File: src/rtl/fetch_pkg.sv
// Shared types and constants for the instruction-fetch stage.
package fetch_pkg;

    typedef enum logic [1:0] {
        S_IDLE,
        S_REQ,
        S_HOLD,
        S_DROP
    } fetch_state_e;

    localparam logic [31:0] FETCH_RESET_PC = 32'h0000_0000;
    localparam logic [31:0] FETCH_NOP      = 32'h0000_0000;  // sll $0,$0,0
    localparam logic [31:0] PC_STEP        = 32'd4;

    function automatic logic [31:0] word_align(input logic [31:0] addr);
        return {addr[31:2], 2'b00};
    endfunction

endpackage

File: src/rtl/if_id_reg.sv
// IF/ID pipeline register: flush beats hold, hold beats load, otherwise a bubble is inserted.
module if_id_reg
    import fetch_pkg::*;
#(
    parameter logic [31:0] NOP = FETCH_NOP
) (
    input  logic        clk_i,
    input  logic        rst_ni,
    input  logic        flush_i,
    input  logic        hold_i,
    input  logic        load_i,
    input  logic [31:0] instr_i,
    input  logic [31:0] pc4_i,
    output logic [31:0] instr_o,
    output logic [31:0] pc4_o,
    output logic        valid_o
);

    logic [31:0] instr_q, instr_d;
    logic [31:0] pc4_q, pc4_d;
    logic        valid_q, valid_d;

    always_comb begin
        instr_d = NOP;
        pc4_d   = '0;
        valid_d = 1'b0;
        if (flush_i) begin
            instr_d = NOP;
        end else if (hold_i) begin
            instr_d = instr_q;
            pc4_d   = pc4_q;
            valid_d = valid_q;
        end else if (load_i) begin
            instr_d = instr_i;
            pc4_d   = pc4_i;
            valid_d = 1'b1;
        end
    end

    always_ff @(posedge clk_i) begin
        if (!rst_ni) begin
            instr_q <= NOP;
            pc4_q   <= '0;
            valid_q <= 1'b0;
        end else begin
            instr_q <= instr_d;
            pc4_q   <= pc4_d;
            valid_q <= valid_d;
        end
    end

    assign instr_o = instr_q;
    assign pc4_o   = pc4_q;
    assign valid_o = valid_q;

endmodule

File: src/rtl/fetch_stage.sv
// MIPS instruction-fetch stage: PC, single-outstanding fetch handshake, skid buffer and IF/ID register.
module fetch_stage
    import fetch_pkg::*;
#(
    parameter logic [31:0] RESET_PC  = FETCH_RESET_PC,
    parameter logic [31:0] NOP_INSTR = FETCH_NOP
) (
    input  logic        Clk,
    input  logic        Rst,
    input  logic        Stall,
    input  logic        Redirect,
    input  logic [31:0] RedirectPC,
    output logic        IMemReq,
    output logic [31:0] IMemAddr,
    input  logic        IMemAck,
    input  logic [31:0] IMemData,
    output logic [31:0] IF_ID_Instr,
    output logic [31:0] IF_ID_PCPlus4,
    output logic        IF_ID_Valid,
    output logic [5:0]  Opcode,
    output logic [5:0]  Funct
);

    fetch_state_e state_q, state_d;
    logic [31:0]  pc_q, pc_d;
    logic [31:0]  target_q, target_d;
    logic [31:0]  hold_instr_q, hold_instr_d;
    logic [31:0]  hold_pc4_q, hold_pc4_d;

    logic [31:0]  pc_plus4;
    logic [31:0]  redir_pc;
    logic         new_instr;
    logic [31:0]  src_instr;
    logic [31:0]  src_pc4;

    assign pc_plus4 = pc_q + PC_STEP;
    assign redir_pc = word_align(RedirectPC);

    always_comb begin
        state_d      = state_q;
        pc_d         = pc_q;
        target_d     = target_q;
        hold_instr_d = hold_instr_q;
        hold_pc4_d   = hold_pc4_q;
        IMemReq      = 1'b0;
        new_instr    = 1'b0;
        src_instr    = IMemData;
        src_pc4      = pc_plus4;
        case (state_q)
            S_IDLE: begin
                state_d = S_REQ;
                if (Redirect) pc_d = redir_pc;
            end
            S_REQ: begin
                IMemReq = 1'b1;
                if (IMemAck) begin
                    if (Redirect) begin
                        pc_d = redir_pc;
                    end else begin
                        new_instr = 1'b1;
                        pc_d      = pc_plus4;
                        // Decode is stalled: park the word instead of refetching it later.
                        if (Stall) begin
                            hold_instr_d = IMemData;
                            hold_pc4_d   = pc_plus4;
                            state_d      = S_HOLD;
                        end
                    end
                end else if (Redirect) begin
                    target_d = redir_pc;
                    state_d  = S_DROP;
                end
            end
            S_HOLD: begin
                src_instr = hold_instr_q;
                src_pc4   = hold_pc4_q;
                if (Redirect) begin
                    pc_d         = redir_pc;
                    hold_instr_d = NOP_INSTR;
                    hold_pc4_d   = '0;
                    state_d      = S_REQ;
                end else if (!Stall) begin
                    new_instr = 1'b1;
                    state_d   = S_REQ;
                end
            end
            S_DROP: begin
                // Keep presenting the old address until the stale fetch retires.
                IMemReq = 1'b1;
                if (Redirect) target_d = redir_pc;
                if (IMemAck) begin
                    pc_d    = Redirect ? redir_pc : target_q;
                    state_d = S_REQ;
                end
            end
            default: state_d = S_IDLE;
        endcase
    end

    always_ff @(posedge Clk) begin
        if (!Rst) begin
            state_q      <= S_IDLE;
            pc_q         <= word_align(RESET_PC);
            target_q     <= '0;
            hold_instr_q <= NOP_INSTR;
            hold_pc4_q   <= '0;
        end else begin
            state_q      <= state_d;
            pc_q         <= pc_d;
            target_q     <= target_d;
            hold_instr_q <= hold_instr_d;
            hold_pc4_q   <= hold_pc4_d;
        end
    end

    assign IMemAddr = pc_q;

    if_id_reg #(
        .NOP(NOP_INSTR)
    ) u_if_id (
        .clk_i  (Clk),
        .rst_ni (Rst),
        .flush_i(Redirect),
        .hold_i (Stall),
        .load_i (new_instr),
        .instr_i(src_instr),
        .pc4_i  (src_pc4),
        .instr_o(IF_ID_Instr),
        .pc4_o  (IF_ID_PCPlus4),
        .valid_o(IF_ID_Valid)
    );

    assign Opcode = IF_ID_Instr[31:26];
    assign Funct  = IF_ID_Instr[5:0];

endmodule

File: config.mk
export PLATFORM = asap7
export DESIGN_NAME = fetch_stage
export DESIGN_NICKNAME = d
export VERILOG_FILES = /design/src/rtl/fetch_pkg.sv /design/src/rtl/if_id_reg.sv /design/src/rtl/fetch_stage.sv
export SDC_FILE = /design/constraint.sdc
export NUM_CORES = 1
export LEC_CHECK = 0
export ABC_CLOCK_PERIOD_IN_PS = 554
export BUFFER_PORTS_ARGS = -buffer_cell BUFx2_ASAP7_75t_R
export CORE_MARGIN = 1
export CORE_UTILIZATION = 52
export CORNER = WC
export CTS_CLUSTER_SIZE = 14
export DETAILED_ROUTE_END_ITERATION = 6
export GPL_TIMING_DRIVEN = 0
export MAX_ROUTING_LAYER = M5
export PLACE_DENSITY = 0.79
export SKIP_CTS_REPAIR_TIMING = 1
export SLEW_MARGIN = 20
export SYNTH_ARGS = -nofsm -noshare
export SYNTH_HDL_FRONTEND = slang
export SYNTH_SLANG_ARGS = --single-unit
File: constraint.sdc
# times in ps, capacitances in fF
create_clock -name Clk -period 554 [get_ports Clk]
set_input_delay 27.7 -clock Clk [delete_from_list [all_inputs] [get_ports Clk]]
set_output_delay 27.7 -clock Clk [all_outputs]
set_load 2 [all_outputs]
== Word level (Yosys, flattened, before mapping) ==
Index checks and enable logic that the tools add are counted.
Storage, ports and cells
  bits in registers: 195
  bits of input ports: 69
  word-level logic and storage cells: 70
Operators by class
  $add $sub $neg: 1
  eq/ne operators: 14
  multiplexer cells: 36
  bitwise operators: 1
  reduce and logical (&&, ||, !) cells: 10
Operators by type and width (number)
  $mux 32: 17
  $pmux 32 s2: 3
  $pmux 32 s3: 1
  $add 32x3->32 const B: 1
  $mux 2: 7
  $ne 2x2->1 const B: 6
  $ne 3x3->1 const B: 4
  $reduce_and 5->1: 2
  $pmux 2 s4: 1
  $mux 1: 6
  $reduce_or 2->1: 3
  $eq 2x2->1 const B: 2
  $reduce_bool 2->1: 2
  $reduce_and 3->1: 1
  $eq 2x1->1 const B: 1
  $logic_not 2->1: 1
  $ne 2x1->1 const B: 1
  $pmux 1 s2: 1
  $reduce_and 2->1: 1
  $not 1->1: 1

== Logic depth before layout (Yosys ltp) ==
Gate-level depths: netlist of run 1.
  depth in word-level cells: 5
  gate-level depth with buffers: 10
  mapped depth without buffers: 6

== Modules after synthesis ==
Synthesis of run 1 repeated with hierarchy kept, for this count alone.
Second synthesis, totals
  cells, all modules: 1350
  area total of the unflattened synthesis: 162.800 µm²
By module, submodules not included
  fetch_stage: instances 1, cells an instance 994, area each 118.973 µm², sequential area each 37.908 µm²
  if_id_reg: instances 1, cells an instance 356, area each 43.827 µm², sequential area each 18.954 µm²

== Worst setup path before layout of run 1 ==
Ideal clock, no wire load.
  path kind: register -> register
  start point: register pc_q[5], in the netlist IMemAddr[5]
  end point: register u_if_id.pc4_q[23], in the netlist u_if_id.pc4_o[23]
  setup time: 26.8 ps
  arrival: 529.3 ps
  setup slack: -2.2 ps
  cell stages (with the launch flop): 10
  path buffers: 3
  period minus slack after synthesis: 556.2 ps
  cells stage by stage: DFFHQNx1 OR5x1 BUFx6f OR4x2 BUFx6f OR4x2 OAI21x1 AND3x1 OA211x2 BUFx6f
On the way
  longest elaborated chain between the ends: 3
Ends and longest elaborated chain
  from (decl): line fetch_stage.sv:25  | logic [31:0] pc_q, pc_d;
  from (signal assigned): line fetch_stage.sv:103  | pc_q <= word_align(RESET_PC);
  from (signal assigned): line fetch_stage.sv:109  | pc_q <= pc_d;
  $add 32x3->32: line fetch_stage.sv:36  | assign pc_plus4 = pc_q + PC_STEP;
  $mux 32: line fetch_stage.sv:49  | case (state_q)
  $mux 32: line if_id_reg.sv:33  | end else if (load_i) begin
  to (signal assigned): line if_id_reg.sv:47  | pc4_q <= pc4_d;
  to (decl): line if_id_reg.sv:20  | logic [31:0] pc4_q, pc4_d;
Every way passes these cells.
A chain may end at the register's enable or synchronous reset.

== Final worst setup path of run 1 ==
  start point: register pc_q[2], in the netlist IMemAddr[2]
  end point: register pc_q[26], in the netlist IMemAddr[26]
On the way
  longest elaborated chain between the ends: 4
Ends and longest elaborated chain
  $add 32x3->32: line fetch_stage.sv:36
  $mux 32: line fetch_stage.sv:57  | if (Redirect) begin
  $mux 32: line fetch_stage.sv:56  | if (IMemAck) begin
  $pmux 32 s3: line fetch_stage.sv:49
Every way passes these cells. The select of a mux whose other input is x is not followed.

==> results of run 1 <==
[worst paths after layout]
| check | endpoint | slack, ps | startpoint |
|---|---|---|---|
| hold / removal | IMemAddr[5] | 6 | RedirectPC[5] |
| setup reg to reg | IMemAddr[26] | -27 | IMemAddr[2] |
| hold reg to reg | hold_pc4_q[18] | 94 | hold_pc4_q[18] |
| setup / recovery | IMemAddr[26] | -27 | IMemAddr[2] |
[routing by layer]
layer / track usage / vias up / wire length (µm)
M1: - / 4790 / -
M2: 0.296 / 6626 / 1400
M3: 0.248 / 1026 / 1910
M4: 0.0310 / 114 / 504
M5: 0.0292 / 0 / 100
M6: - / 0 / 0
M7: - / - / 0
[stage by stage]
step,setup slack [ps],util,instances,hold WS (ps),TNS (ps)
after global placement,-39.5,0.587,1518,78.8,-192
after detailed placement,-41.2,0.587,1518,80.0,-218
after CTS,-44.1,0.609,1550,-60.7,-296
after global routing,-33.0,0.649,1702,3.10,-467
final,-27.1,0.649,1702,6.02,-286
after floorplan,-2.18,-,1220,44.2,-2.18
[power breakdown]
part,internal [mW],leakage (nW),switching (mW)
Combinational,0.0655,1880,0.0692
Sequential,0.343,505,0.0105
Clock,0.130,106,0.134
[worst register-to-register path, delay by kind of cell (launching register included)]
kind                   cells  stage delay, ps
AND/OR/NAND/NOR            4             280
flip-flops                 1              84
AO/OA/AOI/OAI              2              85
buffers and inverters      3             111
[layout make-up]
type / count / area (µm²) / share of cell area
clock buffer: 20 / 3.98 / 0.0217
multi-input combinational: 716 / 73.9 / 0.402
clock inverter: 12 / 2.13 / 0.0116
inverter: 132 / 5.77 / 0.0314
sequential: 195 / 56.9 / 0.310
tap: 124 / 3.62 / 0.0197
timing repair buffer: 335 / 24.7 / 0.134
buffer: 168 / 12.8 / 0.0696
[kinds of logic after synthesis]
kind of cell,Yosys count,synth area share
buffers and inverters,309,0.129
xor gates and xnor gates,15,0.0162
and+or+nand+nor,351,0.209
AOI/OAI and AO/OA,350,0.266
DFF,195,0.379
[state kept, by name, summed over array words and instances, names as in the netlist]
signal / cells
u_if_id.valid_o: 1
target_q: 32
hold_instr_q: 32
hold_pc4_q: 32
u_if_id.instr_o: 32
IMemAddr: 32
state_q: 2
u_if_id.pc4_o: 32
[synthesized netlist by cell type]
library cell,n
OA22x2,1
AO33x2,2
NAND3x1,1
NAND2x1,90
OR4x1,8
BUFx4f,1
AOI21x1,12
AND4x1,4
OA211x2,54
OR2x4,2
NOR3x1,1
OR4x2,5
OR5x1,5
XOR2x2,1
OA222x2,3
DFFHQNx1,195
OR3x1,28
AND3x1,59
BUFx3,7
BUFx5,1
XNOR2x1,2
AND2x2,71
AO32x1,71
OAI21x1,63
AOI221x1,5
AO21x1,43
NOR2x1,66
OR2x2,11
XNOR2x2,12
OAI22x1,14
INVx1,132
OA21x2,73
BUFx2,161
AO22x1,1
BUFx6f,7
AO221x1,8
[cell usage in the layout, fill, tap and decap left out, types with 8 or more instances in the layout]
cell	instances
OAI22x1	14
AO32x1	71
AOI21x1	12
INVx1	132
OA21x2	73
BUFx3	8
OR3x1	28
AO21x1	43
NAND2x1	89
OR4x1	8
OAI21x1	63
XNOR2x2	12
BUFx2	485
BUFx10	19
AND2x2	71
NOR2x1	64
AND3x1	57
OA211x2	54
DFFHQNx1	195
AO221x1	8
BUFx6f	8
OR2x2	11
==> flow_metrics.tcl, run 1 <==
set metrics [dict create \
    design_area_um2 184 \
    power_density_nw_per_um2 4110 \
    reg2regPathDepth 9 \
    cts_buffer_depth 2 \
    grt_pass1_wl_um 5650 \
    worst_pin_slew_ps 156 \
    p_leak_nw 2490 \
    worstSetupEndpointType "flip-flop" \
    setup_ws_ps -27.1 \
    final_net_count 1634 \
    cts-htree-levels 4 \
    drtIter0Drc 313 \
    required_ps 660 \
    yosysWarnings 1 \
    yosysSeqAreaShare 0.379 \
    cts_buffers 17 \
    ios 179 \
    slew_viol_final 0 \
    cpPeakStageDelay_ps 84 \
    drive_above_1_share 0.491 \
    synthCells 1220 \
    arrival_ps 687 \
    route.detailed.drc 0 \
    wl_per_cell_um 2.30 \
    p_total_uw 754 \
    status "finished, violations left" \
    placed_cell_area_um2 166 \
    avgViaCountPerCell 7.38 \
    violations "setup timing" \
    ant_nets 0 \
    numPortBuffers 174 \
    skew_ps 8.93 \
    gr-total-overflow 0 \
    synth_top_cells_by_area "DFFHQNx1 (38%), BUFx2 (7.8%), AO32x1 (5.5%)" \
    min_period_ps 581 \
    fin_crit_sh 1.05 \
    fillers 1432 \
    grt_pass1_vias 10541 \
    dieHeight_um 19.0 \
    cp-start-kind "flip-flop" \
    cts_tree "done" \
    fmax_mhz 1720 \
    crit_family "simple AND/OR/NAND/NOR gates" \
    rows 62 \
    cp_slowest_cell "DFFHQNx1" \
    antenna_cells 0 \
    grt_util_all_layers 0.162 \
    worst_path_most_repeated_cell "BUFx6f" \
    ys_ff_latch 195 \
    dr.pass1.iters 6 \
    area_delta_synth_final_pct 22.5 \
    coreArea_um2 283 \
    initial_core_util 0.530 \
    finalHoldViolations 0 \
    yosysTopAreaCellShare 0.379 \
    clk_latency_ps 130 \
    avgSynthCellArea_um2 0.123 \
    grt_max_degree 19 \
    synth_cell_types 36 \
    maxCapViolations 0 \
    path_clk_slew_ps 29 \
    synth_nets 1289 \
    dp_hpwl_um 2850 \
    path_max_fanout 8 \
    cp.depth 9 \
    path_cells "BUFx6f > OR5x1 > BUFx6f > OR4x2 > BUFx6f > OR4x1 > NAND2x1 > AO32x1 > OA211x2" \
    die_w_um 19.0 \
    relSlewSlack 0.513 \
    gp_congestion 0.673 \
    vdd_ir_drop_max_v 0.00208 \
    setup_viol 24 \
    yosys.area.top_type "DFFHQNx1" \
    drt-total-wl_um 3910 \
    crit_type "flip-flop to flip-flop" \
    min_path_type "input pin to flip-flop" \
    clkSinkCount 195 \
    syn-cell-area_um2 150 \
    min_delay_path_depth 5 \
    cp_num_buf_inv 3 \
    vias 12556 \
    cts_root_buffer "BUFx4" \
    die-area_um2 360 \
    grt_setup_unrepaired "true" \
]
Power figures use the tool's default switching activity.
==> inputs of run 2 (changes only) <==
ABC_AREA = 1   (was not set)
CORE_UTILIZATION = 53   (was 52)
PLACE_DENSITY = 0.8   (was 0.79)
RECOVER_POWER = 100   (was not set)
==> run 2 against run 1 <==
  * The flow now finishes without violations
  * Fmax up 13%
  * Routed wire length is 1.4% lower
  * First-iteration DRC count fell by 37%
  * Critical path type unchanged
  * Critical endpoint is now target_q[23]
  * Largest power group unchanged
==> flow_metrics.tcl, run 2 <==
set metrics [dict create \
    synth_nets 1409 \
    yosysTopAreaCellShare 0.349 \
    post-place-ws_ps 84.7 \
    coreArea_um2 302 \
    grt_util_all_layers 0.154 \
    reg2regPathDepth 8 \
    vias 12918 \
    wl_per_cell_um 2.12 \
    p_leak_nw 2430 \
    async_flop_share 0 \
    cts_buffers 17 \
    finalHoldViolations 0 \
    p_total_mw 1.14 \
    dp_hpwl_um 2960 \
    skew_ps 9.57 \
    cts-htree-levels 4 \
    synth_top_flop_cell "DFFHQNx1" \
    intPower_uw 744 \
    dr.pass1.iters 4 \
    syn-cell-area_um2 163 \
    min_delay_path_depth 4 \
    yosysWarnings 1 \
    swShare 0.343 \
    synth_cell_types 31 \
    gp_congestion 0.618 \
    crit_type "flip-flop to flip-flop" \
    setup_ws_ps 41.8 \
    fmax_mhz 1950 \
    clk_latency_ps 129 \
    switching_power_uw 389 \
    final_net_count 1747 \
    required_ps 659 \
    gr-total-overflow 0 \
    die-area_um2 382 \
    drive_above_1_share 0.412 \
    min_path_type "input pin to flip-flop" \
    cts_root_buffer "BUFx4" \
    path_max_fanout 10 \
    rr_startpoint "state_q[0]" \
    grt_pass1_vias 11312 \
    fin_crit_sh 0.924 \
    use_m4 0.0234 \
    grt.busiest_layer "M2" \
    fillers 1571 \
    yosys.area.top_type "DFFHQNx1" \
    cp-start-kind "flip-flop" \
    min_to "state_q[0]" \
    synth_top_cells_by_area "DFFHQNx1 (35%), AOI21x1 (9.6%), AO21x1 (7.0%)" \
    route.detailed.drc 0 \
    clkSinkCount 195 \
    worstSetupEndpointType "flip-flop" \
    dieHeight_um 19.5 \
    drtIter0Drc 197 \
    final_common_cell "BUFx2" \
    status "finished clean" \
    avgSynthCellArea_um2 0.122 \
    cts_tree "done" \
    rows 64 \
    yosysSeqAreaShare 0.349 \
    slew_viol_final 0 \
    grt_max_degree 17 \
    setup_tns_ps 0 \
    p_comb_frac 0.362 \
    arrival_ps 617 \
    ys_ff_latch 195 \
    maxCapViolations 0 \
    setup_viol 0 \
    numPortBuffers 176 \
    regToRegSetupSlack_ps 42 \
    regArea_um2 56.9 \
    pwr-share-seq 0.394 \
    hp-start "IMemAck" \
    initial_core_util 0.539 \
    antenna_cells 0 \
    power_density_nw_per_um2 5800 \
    path_clk_slew_ps 26 \
    synthTopCellsByCount "DFFHQNx1 (195), INVx1 (168), AOI21x1 (134)" \
    mostFrequentLayoutCells "BUFx2 (421), DFFHQNx1 (195), INVx1 (169)" \
    r2r-end "target_q[23]" \
    multi_input_area_um2 88.8 \
    relSlewSlack 0.602 \
    die_w_um 19.5 \
    min_period_ps 512 \
    drt-total-wl_um 3850 \
    area_delta_synth_final_pct 20.0 \
    synthCells 1340 \
    cts_buffer_depth 2 \
    grt_pass1_wl_um 5780 \
    ios 179 \
    avgViaCountPerCell 7.11 \
    grt_setup_unrepaired "false" \
    gr-usage-m2 0.279 \
    pwr-share-clk 0.244 \
    ant_nets 0 \
    grt_use_m3 0.242 \
    worst_pin_slew_ps 127 \
    synth_most_common_cell "DFFHQNx1" \
    vdd_ir_drop_max_v 0.00211 \
]
[run 2: critical path, stage by stage (launching register included)]
cell and delay [ps]:
DFFHQNx1 97, BUFx2 69, NOR2x1 58, AO21x1 44
BUFx3 41, INVx2 23, BUFx2 51, BUFx3 55
OA21x2 42
[run 2: metrics by stage]
step                      utilization  hold slack, ps  std cells  cell area [µm²]
after floorplan                     -            38.0       1340              163
after global placement          0.594            71.3       1644              180
after detailed placement        0.594            72.1       1644              180
after CTS                       0.613           -67.3       1673              185
after global routing            0.647           0.634       1816              196
final                           0.647            2.15       1816              196
[run 2: kinds of logic after synthesis]
family,share of synthesized area
compound gates,0.339
xor+xnor,0.0157
buf+inv,0.106
flops,0.349
simple gates,0.190
[run 2: worst max path at each step]
stage | from | end | slack (ps) | depth (start not counted)
final | state_q[0] | target_q[23] | 42 | 8
after detailed placement | state_q[0] | hold_pc4_q[28] | 85 | 7
after global routing | state_q[0] | target_q[23] | 28 | 8
after global placement | state_q[0] | hold_pc4_q[25] | 86 | 7
after CTS | state_q[0] | hold_pc4_q[18] | 81 | 7
after floorplan | state_q[0] | target_q[22] | 141 | 8
[run 2: layout make-up]
| cell class | instances | area share |
|---|---|---|
| flip-flops and latches | 195 | 0.291 |
| repair buffers | 319 | 0.119 |
| multi-input cells | 853 | 0.454 |
| clock inverters | 3 | 0.00276 |
| plain buffers | 117 | 0.0477 |
| well taps | 128 | 0.0191 |
| inverters | 175 | 0.0397 |
| clock buffers | 26 | 0.0271 |
[run 2: power groups by stage]
stage / Sequential [mW] / Clock, mW / Combinational [mW]
floorplan: 0.454 / 0 / 0.322
global placement: 0.458 / 0 / 0.387
detailed placement: 0.459 / 0 / 0.391
CTS: 0.447 / 0.278 / 0.393
global route: 0.449 / 0.288 / 0.429
finish: 0.447 / 0.277 / 0.411
[run 2: per-layer routing]
metal | routed length, µm | vias to the layer above
M7 | 0 | -
M6 | 0 | 0
M5 | 110 | 0
M4 | 368 | 141
M3 | 1920 | 829
M2 | 1460 | 6865
M1 | - | 5083
